<file path="src/rtl/cdb_arbiter.sv">
// Round-robin sharing of NUM_CDB broadcast ports among NUM_REQ one-entry FU result buffers; broadcast >=1 cycle
// after accept, per-requester ready stalls issue. Define CDB_BR_PRIORITY_EN to grant the branch unit first.
package cdb_pkg;
   typedef struct packed {
      logic        valid;
      logic [5:0]  rob_idx;
      logic [31:0] rd_v;
      logic        pc_select;
      logic [31:0] pc_branch;
   } cdb_t;
endpackage

module cdb_arbiter
   import cdb_pkg::*;
#(
   parameter int NUM_REQ = 4,
   parameter int NUM_CDB = 2,
   parameter int BR_IDX  = 3
) (
   input  logic                         clk,
   input  logic                         rst,
   input  logic                         flush,
   input  cdb_t [NUM_REQ-1:0]           req_cdb,
   output logic [NUM_REQ-1:0]           req_ready,
   output cdb_t [NUM_CDB-1:0]           cdb_out,
   output logic [NUM_REQ-1:0]           grant,
   output logic [$clog2(NUM_REQ+1)-1:0] occupancy
);

   localparam int PW = $clog2(NUM_REQ);
   localparam int OW = $clog2(NUM_REQ+1);
`ifdef CDB_BR_PRIORITY_EN
   localparam bit BR_PRIO = 1'b1;
`else
   localparam bit BR_PRIO = 1'b0;
`endif
   localparam logic [NUM_REQ-1:0] BR_BIT  = NUM_REQ'(1) << BR_IDX;
   localparam logic [NUM_REQ-1:0] RR_MASK = BR_PRIO ? ~BR_BIT : '1;

   logic [NUM_REQ-1:0] buf_v;
   cdb_t [NUM_REQ-1:0] buf_d;
   logic [PW-1:0]      rr_ptr;
   logic [PW-1:0]      rr_next;
   logic [NUM_REQ-1:0] gnt;
   cdb_t [NUM_CDB-1:0] port_d;

   // Grants depend only on registered buffers, so req_cdb never reaches cdb_out in the same cycle.
   always_comb begin : arb
      int n;
      n       = 0;
      gnt     = '0;
      port_d  = '0;
      rr_next = rr_ptr;
      if (BR_PRIO && buf_v[BR_IDX]) begin
         gnt[BR_IDX] = 1'b1;
         port_d[0]   = buf_d[BR_IDX];
         n           = 1;
      end
      for (int k = 0; k < NUM_REQ; k++) begin
         for (int i = 0; i < NUM_REQ; i++) begin
            if (i == (int'(rr_ptr) + k) % NUM_REQ && buf_v[i] && RR_MASK[i] && n < NUM_CDB) begin
               gnt[i] = 1'b1;
               for (int j = 0; j < NUM_CDB; j++) begin
                  if (j == n) port_d[j] = buf_d[i];
               end
               rr_next = PW'((i + 1) % NUM_REQ);
               n       = n + 1;
            end
         end
      end
   end

   always_comb begin
      grant     = '0;
      cdb_out   = '0;
      req_ready = '0;
      occupancy = '0;
      if (rst) begin
         for (int i = 0; i < NUM_REQ; i++) occupancy = occupancy + OW'(buf_v[i]);
         if (flush) begin
            req_ready = '1;
         end else begin
            grant     = gnt;
            cdb_out   = port_d;
            req_ready = ~buf_v | gnt;
         end
      end
   end

   always_ff @(posedge clk) begin
      if (!rst) begin
         buf_v  <= '0;
         rr_ptr <= '0;
      end else if (flush) begin
         buf_v <= '0;
      end else begin
         // A branch-only grant leaves rr_next at rr_ptr, so the pointer only moves on round-robin grants.
         if (|grant) rr_ptr <= rr_next;
         for (int i = 0; i < NUM_REQ; i++) begin
            if (req_cdb[i].valid && req_ready[i]) begin
               buf_v[i] <= 1'b1;
               buf_d[i] <= req_cdb[i];
            end else if (grant[i]) begin
               buf_v[i] <= 1'b0;
            end
         end
      end
   end

endmodule

</file>
<file path="config.mk">
export PLATFORM = asap7
export DESIGN_NAME = cdb_arbiter
export DESIGN_NICKNAME = d
export VERILOG_FILES = /design/src/rtl/cdb_arbiter.sv
export SDC_FILE = /design/constraint.sdc
export NUM_CORES = 1
export LEC_CHECK = 0
export BUFFER_PORTS_ARGS = -buffer_cell BUFx3_ASAP7_75t_R
export CAP_MARGIN = 30
export CORE_MARGIN = 1.5
export CORE_UTILIZATION = 59
export CORNER = BC
export DETAILED_ROUTE_END_ITERATION = 7
export PLACE_DENSITY_LB_ADDON = 0.08
export SLEW_MARGIN = 20
export SYNTH_ARGS = -nofsm -noshare
export SYNTH_HDL_FRONTEND = slang
export SYNTH_SLANG_ARGS = --single-unit
export TNS_END_PERCENT = 10
</file>
<file path="constraint.sdc">
# times in ps, capacitances in fF
create_clock -name clk -period 650 [get_ports clk]
set_input_delay 130 -clock clk [delete_from_list [all_inputs] [get_ports clk]]
set_output_delay 130 -clock clk [all_outputs]
set_load 5 [all_outputs]
</file>
==> results of run 1 <==
[worst paths after layout]
path	start	end	cells after the start
max	rr_ptr[0]	cdb_out[11]	15
min reg2reg	buf_d[4]	buf_d[4]	2
max reg2reg	rr_ptr[0]	buf_d[113]	15
min	buf_d[4]	buf_d[4]	2
[metal layers]
metal	track usage	share of wire	vias to the layer above
M7	0.000579	0.00022	-
M6	0.00231	0.0029	2
M5	0.0673	0.067	46
M4	0.0915	0.20	975
M3	0.388	0.45	5127
M2	0.423	0.28	18700
M1	-	-	12000
[kinds of logic after synthesis]
group,count (synthesis)
flip-flops,294
XOR/XNOR,6
AND/OR/NAND/NOR,721
buffers and inverters,453
AO/OA/AOI/OAI,1473
adder cells (fa/ha/maj),2
[area by class of cell]
class	instances	area share
Multi-Input combinational cell	2212	0.612
Timing Repair Buffer	592	0.135
Tap cell	182	0.0130
Sequential cell	294	0.211
Clock inverter	2	0.00104
Inverter	81	0.00891
Clock buffer	30	0.0194
[flip-flops by register name, summed over array words and instances, names as in the netlist]
register / flops
buf_v: 4
buf_d: 288
rr_ptr: 2
[repair_timing]
action / CTS / global route
setup buffers: 9 / 21
endpoints found under the hold margin: 0 / 0
gates cloned: 8 / 2
endpoints found under the setup margin: 144 / 141
resized for setup: 20 / 22
pin swaps: 10 / 9
[per-stage QoR]
stage                     cell area, sq um  setup TNS (ps)  power, mW
after floorplan                        366               0       1.72
after global placement                 393               0       1.90
after CTS                              405               0       2.51
final                                  407               0       2.54
after global routing                   407           -95.5       2.58
after detailed placement               394               0       1.91
[synth_stat cells, types with 69 or more instances]
cell type,instances,area (sq um)
OA222x2,142,24.8
OA22x2,69,10.1
INVx1,78,3.41
OR2x2,95,8.31
OA211x2,107,12.5
AO221x1,77,11.2
DFFHQNx1,294,85.7
AO21x1,440,38.5
AO32x1,113,13.2
NOR2x1,297,26.0
OR3x1,135,11.8
OA21x2,196,20.0
BUFx2,279,20.3
OAI21x1,77,8.98
[power by group through the flow]
stage | clock network, mW | registers [mW] | logic [mW]
final | 0.607 | 1.17 | 0.765
after global routing | 0.624 | 1.17 | 0.781
after CTS | 0.605 | 1.16 | 0.746
after detailed placement | 0 | 1.17 | 0.735
after global placement | 0 | 1.17 | 0.725
after floorplan | 0 | 1.12 | 0.610
[critical path, cell delays in order (launching register included)]
cell and delay [ps]:
DFFHQNx2 54, OR2x2 21, OA211x2 25, AO21x1 21, FAx1 36, BUFx3 21, XOR2x2 28, BUFx4f 29
OA21x2 49, BUFx6f 30, OA21x2 23, OA222x2 24, AO21x1 15, AO32x1 21, AOI21x1 9, BUFx3 21
==> results_dict.tcl, run 1 <==
set metrics [dict create \
    fillers 3187 \
    final_hold_viol_count 0 \
    drt_first_pass_iters 5 \
    die_h_microns 27.9 \
    cp.required_ps 520 \
    seq_area_frac_synth 0.234 \
    status "completed" \
    layout_common_cells "BUFx3 (540), AO21x1 (435), NOR2x1 (296)" \
    wl_m2_microns 3830 \
    io-pin-count 446 \
    synthXorXnorAreaFrac 0.00263 \
    finalMaxSlewViolations 0 \
    leakage_nw 286 \
    drive_above_1_share 0.448 \
    dpl.hpwl_microns 8620 \
    fmax_mhz 1540 \
    rows 91 \
    ctsHoldBuffers 0 \
    avgSynthCellArea_sq_um 0.124 \
    grt_overflow 0 \
    clockBufferDepth 3 \
    netlist_instances 2949 \
    drtIter0Drc 1278 \
    max-cap-violations 0 \
    critPathLaunchType "flip-flop" \
    wl_m4_microns 2790 \
    p_seq_frac 0.460 \
    max-vdd-ir-drop_mv 3.25 \
    async_flop_share 0 \
    min_path_type "reg2reg" \
    synthesis.area_sq_um 366 \
    layout_commonest_cell "BUFx3" \
    drtAntennaViolNets 0 \
    swShare 0.363 \
    syn2layout_area_growth_pct 11.4 \
    fin_nets 3492 \
    cell_internal_pwr_mw 1.62 \
    dpl.cell_count 3321 \
    clockRootBuffer "BUFx8" \
    cts.sink_count 294 \
    routed_wl_microns 13700 \
    synth_cell_types 45 \
    rsz0062_at_grt "true" \
    setup_slack_ps 1.06 \
    skew_ps 7.89 \
    drc_errors 0 \
    drt-vias-per-instance 10.8 \
    finalSetupViolations 0 \
    regArea_sq_um 85.8 \
    synth_compound_gate_area_share 0.489 \
    post-place-ws_ps 22.4 \
    p_per_area_nw_per_um2 6230 \
    track_usage 0.198 \
    antennaDiodeCount 0 \
    yosys.area_share.simple 0.182 \
    synth_seq_cells 294 \
    synth_nets 3242 \
    multiInputGateArea_sq_um 249 \
    whs_ps 59.1 \
    cts_made_buffers 18 \
    synth_ff_type "DFFHQNx1" \
    power.share.clock 0.239 \
    cts_tree "done" \
    grt_pass1_vias 32100 \
    finalNonFillerCells 3393 \
    vias 36800 \
    max_slew_margin 0.291 \
    period_needed_ps 649 \
    cp_max_fo 27 \
    r2r_slack_ps 67 \
    cp-end-kind "output port" \
    core_sq_um 610 \
    yosysWarnings 1 \
    grt_first_pass_wirelength_microns 19300 \
    crit_type "reg2out" \
    wl_per_cell_microns 4.04 \
    dieArea_sq_um 778 \
    grt_max_degree 74 \
    htreeDepth 1 \
    p_comb_frac 0.301 \
    yosys.area_share.adder 0.00112 \
    initial_core_util 0.599 \
    worst-endpoint-arrival_ps 519 \
    tightest_slew_ps 227 \
    finalCritPeriodShare 0.998 \
    portBuffers 445 \
    net-switching-power_mw 0.923 \
    synth_comb_area_leader "compound AO/OA/AOI/OAI gates" \
    clk_latency_ps 72 \
    wl_m3_microns 6140 \
    utilization 0.667 \
    die_x_microns 27.9 \
    cts.clk_slew.worst_paths_ps 15 \
    gp_congestion 0.615 \
]
No activity file was read; power rests on OpenSTA's default activity.
==> run 2: changes to the inputs <==
==> constraint.sdc (replaced) <==
# times in ps, capacitances in fF
create_clock -name clk -period 650 [get_ports clk]
set_input_delay 0 -clock clk [delete_from_list [all_inputs] [get_ports clk]]
set_output_delay 0 -clock clk [all_outputs]
set_load 5 [all_outputs]
==> results_dict.tcl, run 2 (same netlist as run 1, synthesis figures left out) <==
set metrics [dict create \
    tightest_slew_ps 219 \
    finalMaxSlewViolations 0 \
    drtIter0Drc 1556 \
    clockRootBuffer "BUFx8" \
    largest_reg_flops 288 \
    max-cap-violations 0 \
    io-pin-count 446 \
    drt_first_pass_iters 6 \
    leakage_nw 346 \
    die_h_microns 27.9 \
    drtAntennaViolNets 0 \
    gp_congestion 0.609 \
    drc_errors 0 \
    die_x_microns 27.9 \
    routed_wl_microns 16700 \
    core_sq_um 610 \
    top_regs "buf_d x288, buf_v x4, rr_ptr x2" \
    multiInputGateArea_sq_um 248 \
    dpl.hpwl_microns 8510 \
    vias 45400 \
    period_needed_ps 657 \
    track_usage 0.211 \
    cts_made_buffers 18 \
    skew_ps 8.73 \
    largest-register "buf_d" \
    layout_commonest_cell "BUFx2" \
    initial_core_util 0.599 \
    crit_type "reg2out" \
    setup_slack_ps -7.07 \
    final_hold_viol_count 47 \
    drt-vias-per-instance 9.48 \
    finalSetupTns_ps -25.8 \
    p_total_mw 2.85 \
    fmax_mhz 1520 \
    cp_max_fo 55 \
    max-vdd-ir-drop_mv 3.34 \
    fin_nets 4885 \
    cp-end-kind "output port" \
    rows 91 \
    dieArea_sq_um 778 \
    fillers 2407 \
    htreeDepth 1 \
    layout_common_cells "BUFx2 (1467), BUFx3 (494), AO21x1 (438)" \
    grt_pass1_vias 35500 \
    clockBufferDepth 3 \
    grt_max_degree 115 \
    critPathLaunchType "flip-flop" \
    wl_per_cell_microns 3.48 \
    min_path_type "in2reg" \
    violations "hold timing, setup timing" \
    syn2layout_area_growth_pct 39.0 \
    cts.clk_slew.worst_paths_ps 20 \
    grt_overflow 0 \
    clk_latency_ps 73 \
    grt_first_pass_wirelength_microns 20600 \
    antennaDiodeCount 0 \
    max_slew_margin 0.316 \
    status "finished with violations" \
    worst-endpoint-arrival_ps 657 \
    cp.required_ps 650 \
    regArea_sq_um 85.7 \
    whs_ps -24.3 \
    drive_above_1_share 0.613 \
    p_per_area_nw_per_um2 5610 \
    finalCritPeriodShare 1.01 \
    portBuffers 445 \
    cts.sink_count 294 \
    cts_tree "done" \
    finalSetupViolations 4 \
]
==> run 2: cell types whose count changed in the layout (fill, tap and decap cells not counted), moves of 3 or more <==
cell	previous run	this run
BUFx2	3	1467
BUFx16f	19	32
BUFx4f	16	3
BUFx3	540	494
BUFx6f	34	17
OR4x1	42	39
AO21x1	435	438
==> run 2: layout make-up <==
type / instances / area share
Multi-Input combinational cell: 2205 / 0.488
Timing Repair Buffer: 1992 / 0.311
Sequential cell: 294 / 0.169
Clock buffer: 29 / 0.0146
Tap cell: 182 / 0.0104
Inverter: 81 / 0.00706
Clock inverter: 3 / 0.000631
==> run 2: layer usage <==
layer / track usage / vias to the layer above / routed length, microns / part of all wire
M4: 0.0988 / 1772 / 3440 / 0.21
M5: 0.0805 / 104 / 1460 / 0.087
M2: 0.428 / 22000 / 3950 / 0.24
M1: - / 14700 / - / -
M3: 0.424 / 6778 / 7710 / 0.46
M6: 0 / 18 / 74 / 0.0044
M7: 0.000362 / - / 32 / 0.0019
==> run 2: worst paths after layout <==
check / start / end / slack [ps] / depth (start not counted)
worst max register to register: rr_ptr[0] / buf_d[115] / 64 / 16
worst min-delay path: req_cdb[231] / buf_d[231] / -24 / 5
worst min register to register: buf_d[143] / buf_d[143] / 61 / 2
worst max-delay path: rr_ptr[0] / cdb_out[63] / -7 / 15
==> run 2: critical path, cell delays in order (launching register included) <==
cell	delay, ps
DFFHQNx1	55
BUFx3	34
AND2x2	26
AO21x1	17
AO21x1	20
FAx1	48
AND2x2	25
OR5x1	46
BUFx3	39
AO211x2	32
AO21x1	27
BUFx3	42
AND2x6	46
OR3x2	49
OAI22x1	14
BUFx3	22
==> run 2: report_power, final <==
group | switching, mW | total [mW] | internal, mW
Clock | 0.279 | 0.599 | 0.320
Sequential | 0.277 | 1.17 | 0.891
Combinational | 0.490 | 1.09 | 0.597
Total | 1.05 | 2.85 | 1.81
==> run 2: metrics by stage <==
stage | hold WS, ps | instance area [sq um] | setup WS [ps] | utilization | cells
finish | -24.3 | 508 | -7.07 | 0.833 | 4786
global route | -25.3 | 508 | -17.2 | 0.833 | 4786
CTS | -59.1 | 448 | 8.56 | 0.734 | 3978
detailed placement | 14.7 | 392 | 17.8 | 0.642 | 3281
global placement | 14.6 | 387 | 33.9 | 0.634 | 3266
floorplan | 1.73 | 366 | 172 | - | 2949
==> run 2: what timing repair did <==
action / 4_1_cts / 5_1_grt
setup buffers: 1 / 0
setup endpoints to repair: 143 / 118
gates cloned: 0 / 3
hold buffers: 664 / 799
gates resized for setup: 2 / 3
hold endpoints to repair: 290 / 290
pin swaps: 1 / 2
==> run 3: changes to the inputs <==
- CTS_CLUSTER_SIZE: unset -> 14
- TNS_END_PERCENT: 10 -> unset
==> results_dict.tcl, run 3 (same netlist as run 1, synthesis figures left out) <==
set metrics [dict create \
    critPathBufInv 4 \
    clk_latency_ps 75 \
    clockBufferDepth 3 \
    cts_made_buffers 24 \
    r2r_slack_ps 68 \
    grt_first_pass_wirelength_microns 20600 \
    cp.required_ps 650 \
    htreeDepth 1 \
    cp_slowest_stage_delay_ps 56 \
    drc_errors 0 \
    cp_max_fo 55 \
    cp_common_cell "AO21x1" \
    portBuffers 445 \
    max-vdd-ir-drop_mv 2.81 \
    layout_common_cells "BUFx2 (1464), BUFx3 (493), AO21x1 (437)" \
    grt_max_degree 115 \
    p_seq_frac 0.408 \
    cp_top_family "simple AND/OR/NAND/NOR gates" \
    drt_first_pass_iters 6 \
    syn2layout_area_growth_pct 39.0 \
    violations "hold timing" \
    drtAntennaViolNets 0 \
    die_x_microns 27.9 \
    post-place-ws_ps 17.8 \
    wl_per_cell_microns 3.49 \
    largest_reg_flops 288 \
    initial_core_util 0.599 \
    cts.sink_count 294 \
    io-pin-count 446 \
    gp_congestion 0.609 \
    grt_overflow 0 \
    cpMaxStageDelayCell "OR3x2" \
    rows 91 \
    skew_ps 8.67 \
    critPathLaunchType "flip-flop" \
    cts_tree "done" \
    crit_type "reg2out" \
    cell_internal_pwr_mw 1.82 \
    grt_pass1_vias 35700 \
    finalCritPeriodShare 0.995 \
    antennaDiodeCount 0 \
    finalSetupViolations 0 \
    p_comb_frac 0.378 \
    crit_chain "BUFx3 > AND2x2 > AO21x1 > AO21x1 > FAx1 > AND2x2 > OR5x1 > BUFx4f > AO211x2 > AO21x1 > BUFx5 > AND2x6 > OR3x2 > OAI22x1 > BUFx3" \
    min_path_type "in2reg" \
    dpl.hpwl_microns 8510 \
    routed_wl_microns 16700 \
    swShare 0.364 \
    fin_nets 4891 \
    core_sq_um 610 \
    finalMaxSlewViolations 0 \
    status "finished with violations" \
    cp-end-kind "output port" \
    max-cap-violations 0 \
    dieArea_sq_um 778 \
    drt-vias-per-instance 9.45 \
    largest-register "buf_d" \
    layout_commonest_cell "BUFx2" \
    final_hold_viol_count 92 \
    fmax_mhz 1550 \
    utilization 0.833 \
    top_regs "buf_d x288, buf_v x4, rr_ptr x2" \
    die_h_microns 27.9 \
    power.share.clock 0.214 \
    setup_slack_ps 3.21 \
    drive_above_1_share 0.613 \
    tightest_slew_ps 282 \
    clockRootBuffer "BUFx8" \
    track_usage 0.211 \
    leakage_nw 346 \
    period_needed_ps 647 \
    worst-endpoint-arrival_ps 647 \
    vias 45200 \
    max_slew_margin 0.118 \
    cts.clk_slew.worst_paths_ps 12 \
    whs_ps -26.9 \
    drtIter0Drc 1592 \
    net-switching-power_mw 1.05 \
    p_per_area_nw_per_um2 5650 \
]
-- run 3: worst min-delay path, stage by stage --
cell	delay, ps
BUFx2	11
BUFx3	12
BUFx2	12
AO21x1	14
BUFx2	13
-- run 3: worst paths after layout --
kind,startpoint,end,cells past startpoint
worst max-delay path,rr_ptr[0],cdb_out[63],15
worst min-delay path,req_cdb[206],buf_d[206],5
worst max register to register,rr_ptr[0],buf_d[116],16
worst min register to register,buf_d[143],buf_d[143],2
-- run 3: per-layer routing --
layer | up-vias | wire (microns) | GRT usage
M7 | - | 18 | 0.00275
M3 | 6778 | 7750 | 0.423
M5 | 73 | 1470 | 0.0810
M6 | 8 | 49 | 0.000478
M4 | 1652 | 3490 | 0.0977
M2 | 21900 | 3920 | 0.430
M1 | 14700 | - | -
-- run 3: stage by stage --
step / power, mW / cells / area, sq um / TNS (ps) / hold WS (ps)
final: 2.87 / 4780 / 508 / 0 / -26.9
after global routing: 2.89 / 4780 / 508 / -4.90 / -28.5
after CTS: 2.65 / 3972 / 448 / 0 / -63.0
after detailed placement: 1.90 / 3281 / 392 / 0 / 14.7
after global placement: 1.88 / 3266 / 387 / 0 / 14.6
after floorplan: 1.72 / 2949 / 366 / 0 / 1.73
-- run 3: what timing repair did --
item                       in CTS  in global routing
resized for setup               2                  8
setup endpoints to repair     143                124
gates cloned                    0                  3
hold endpoints to repair      292                291
setup buffers                   1                  1
pin swaps                       1                  3
hold buffers                  664                799
-- run 3: cell type report --
| type | count | area, sq um |
|---|---|---|
| clock buffer | 26 | 7.65 |
| fill | 2378 | 102 |
| inverter | 81 | 3.59 |
| multi-input combinational | 2205 | 248 |
| sequential | 294 | 85.8 |
| tap | 182 | 5.31 |
| timing repair buffer | 1992 | 158 |
-- run 3: power groups by stage --
stage / clock [mW] / combinational [mW] / sequential (mW)
after floorplan: 0 / 0.610 / 1.12
after CTS: 0.599 / 0.895 / 1.15
after global routing: 0.623 / 1.10 / 1.17
after detailed placement: 0 / 0.728 / 1.17
final: 0.615 / 1.08 / 1.17
after global placement: 0 / 0.719 / 1.17
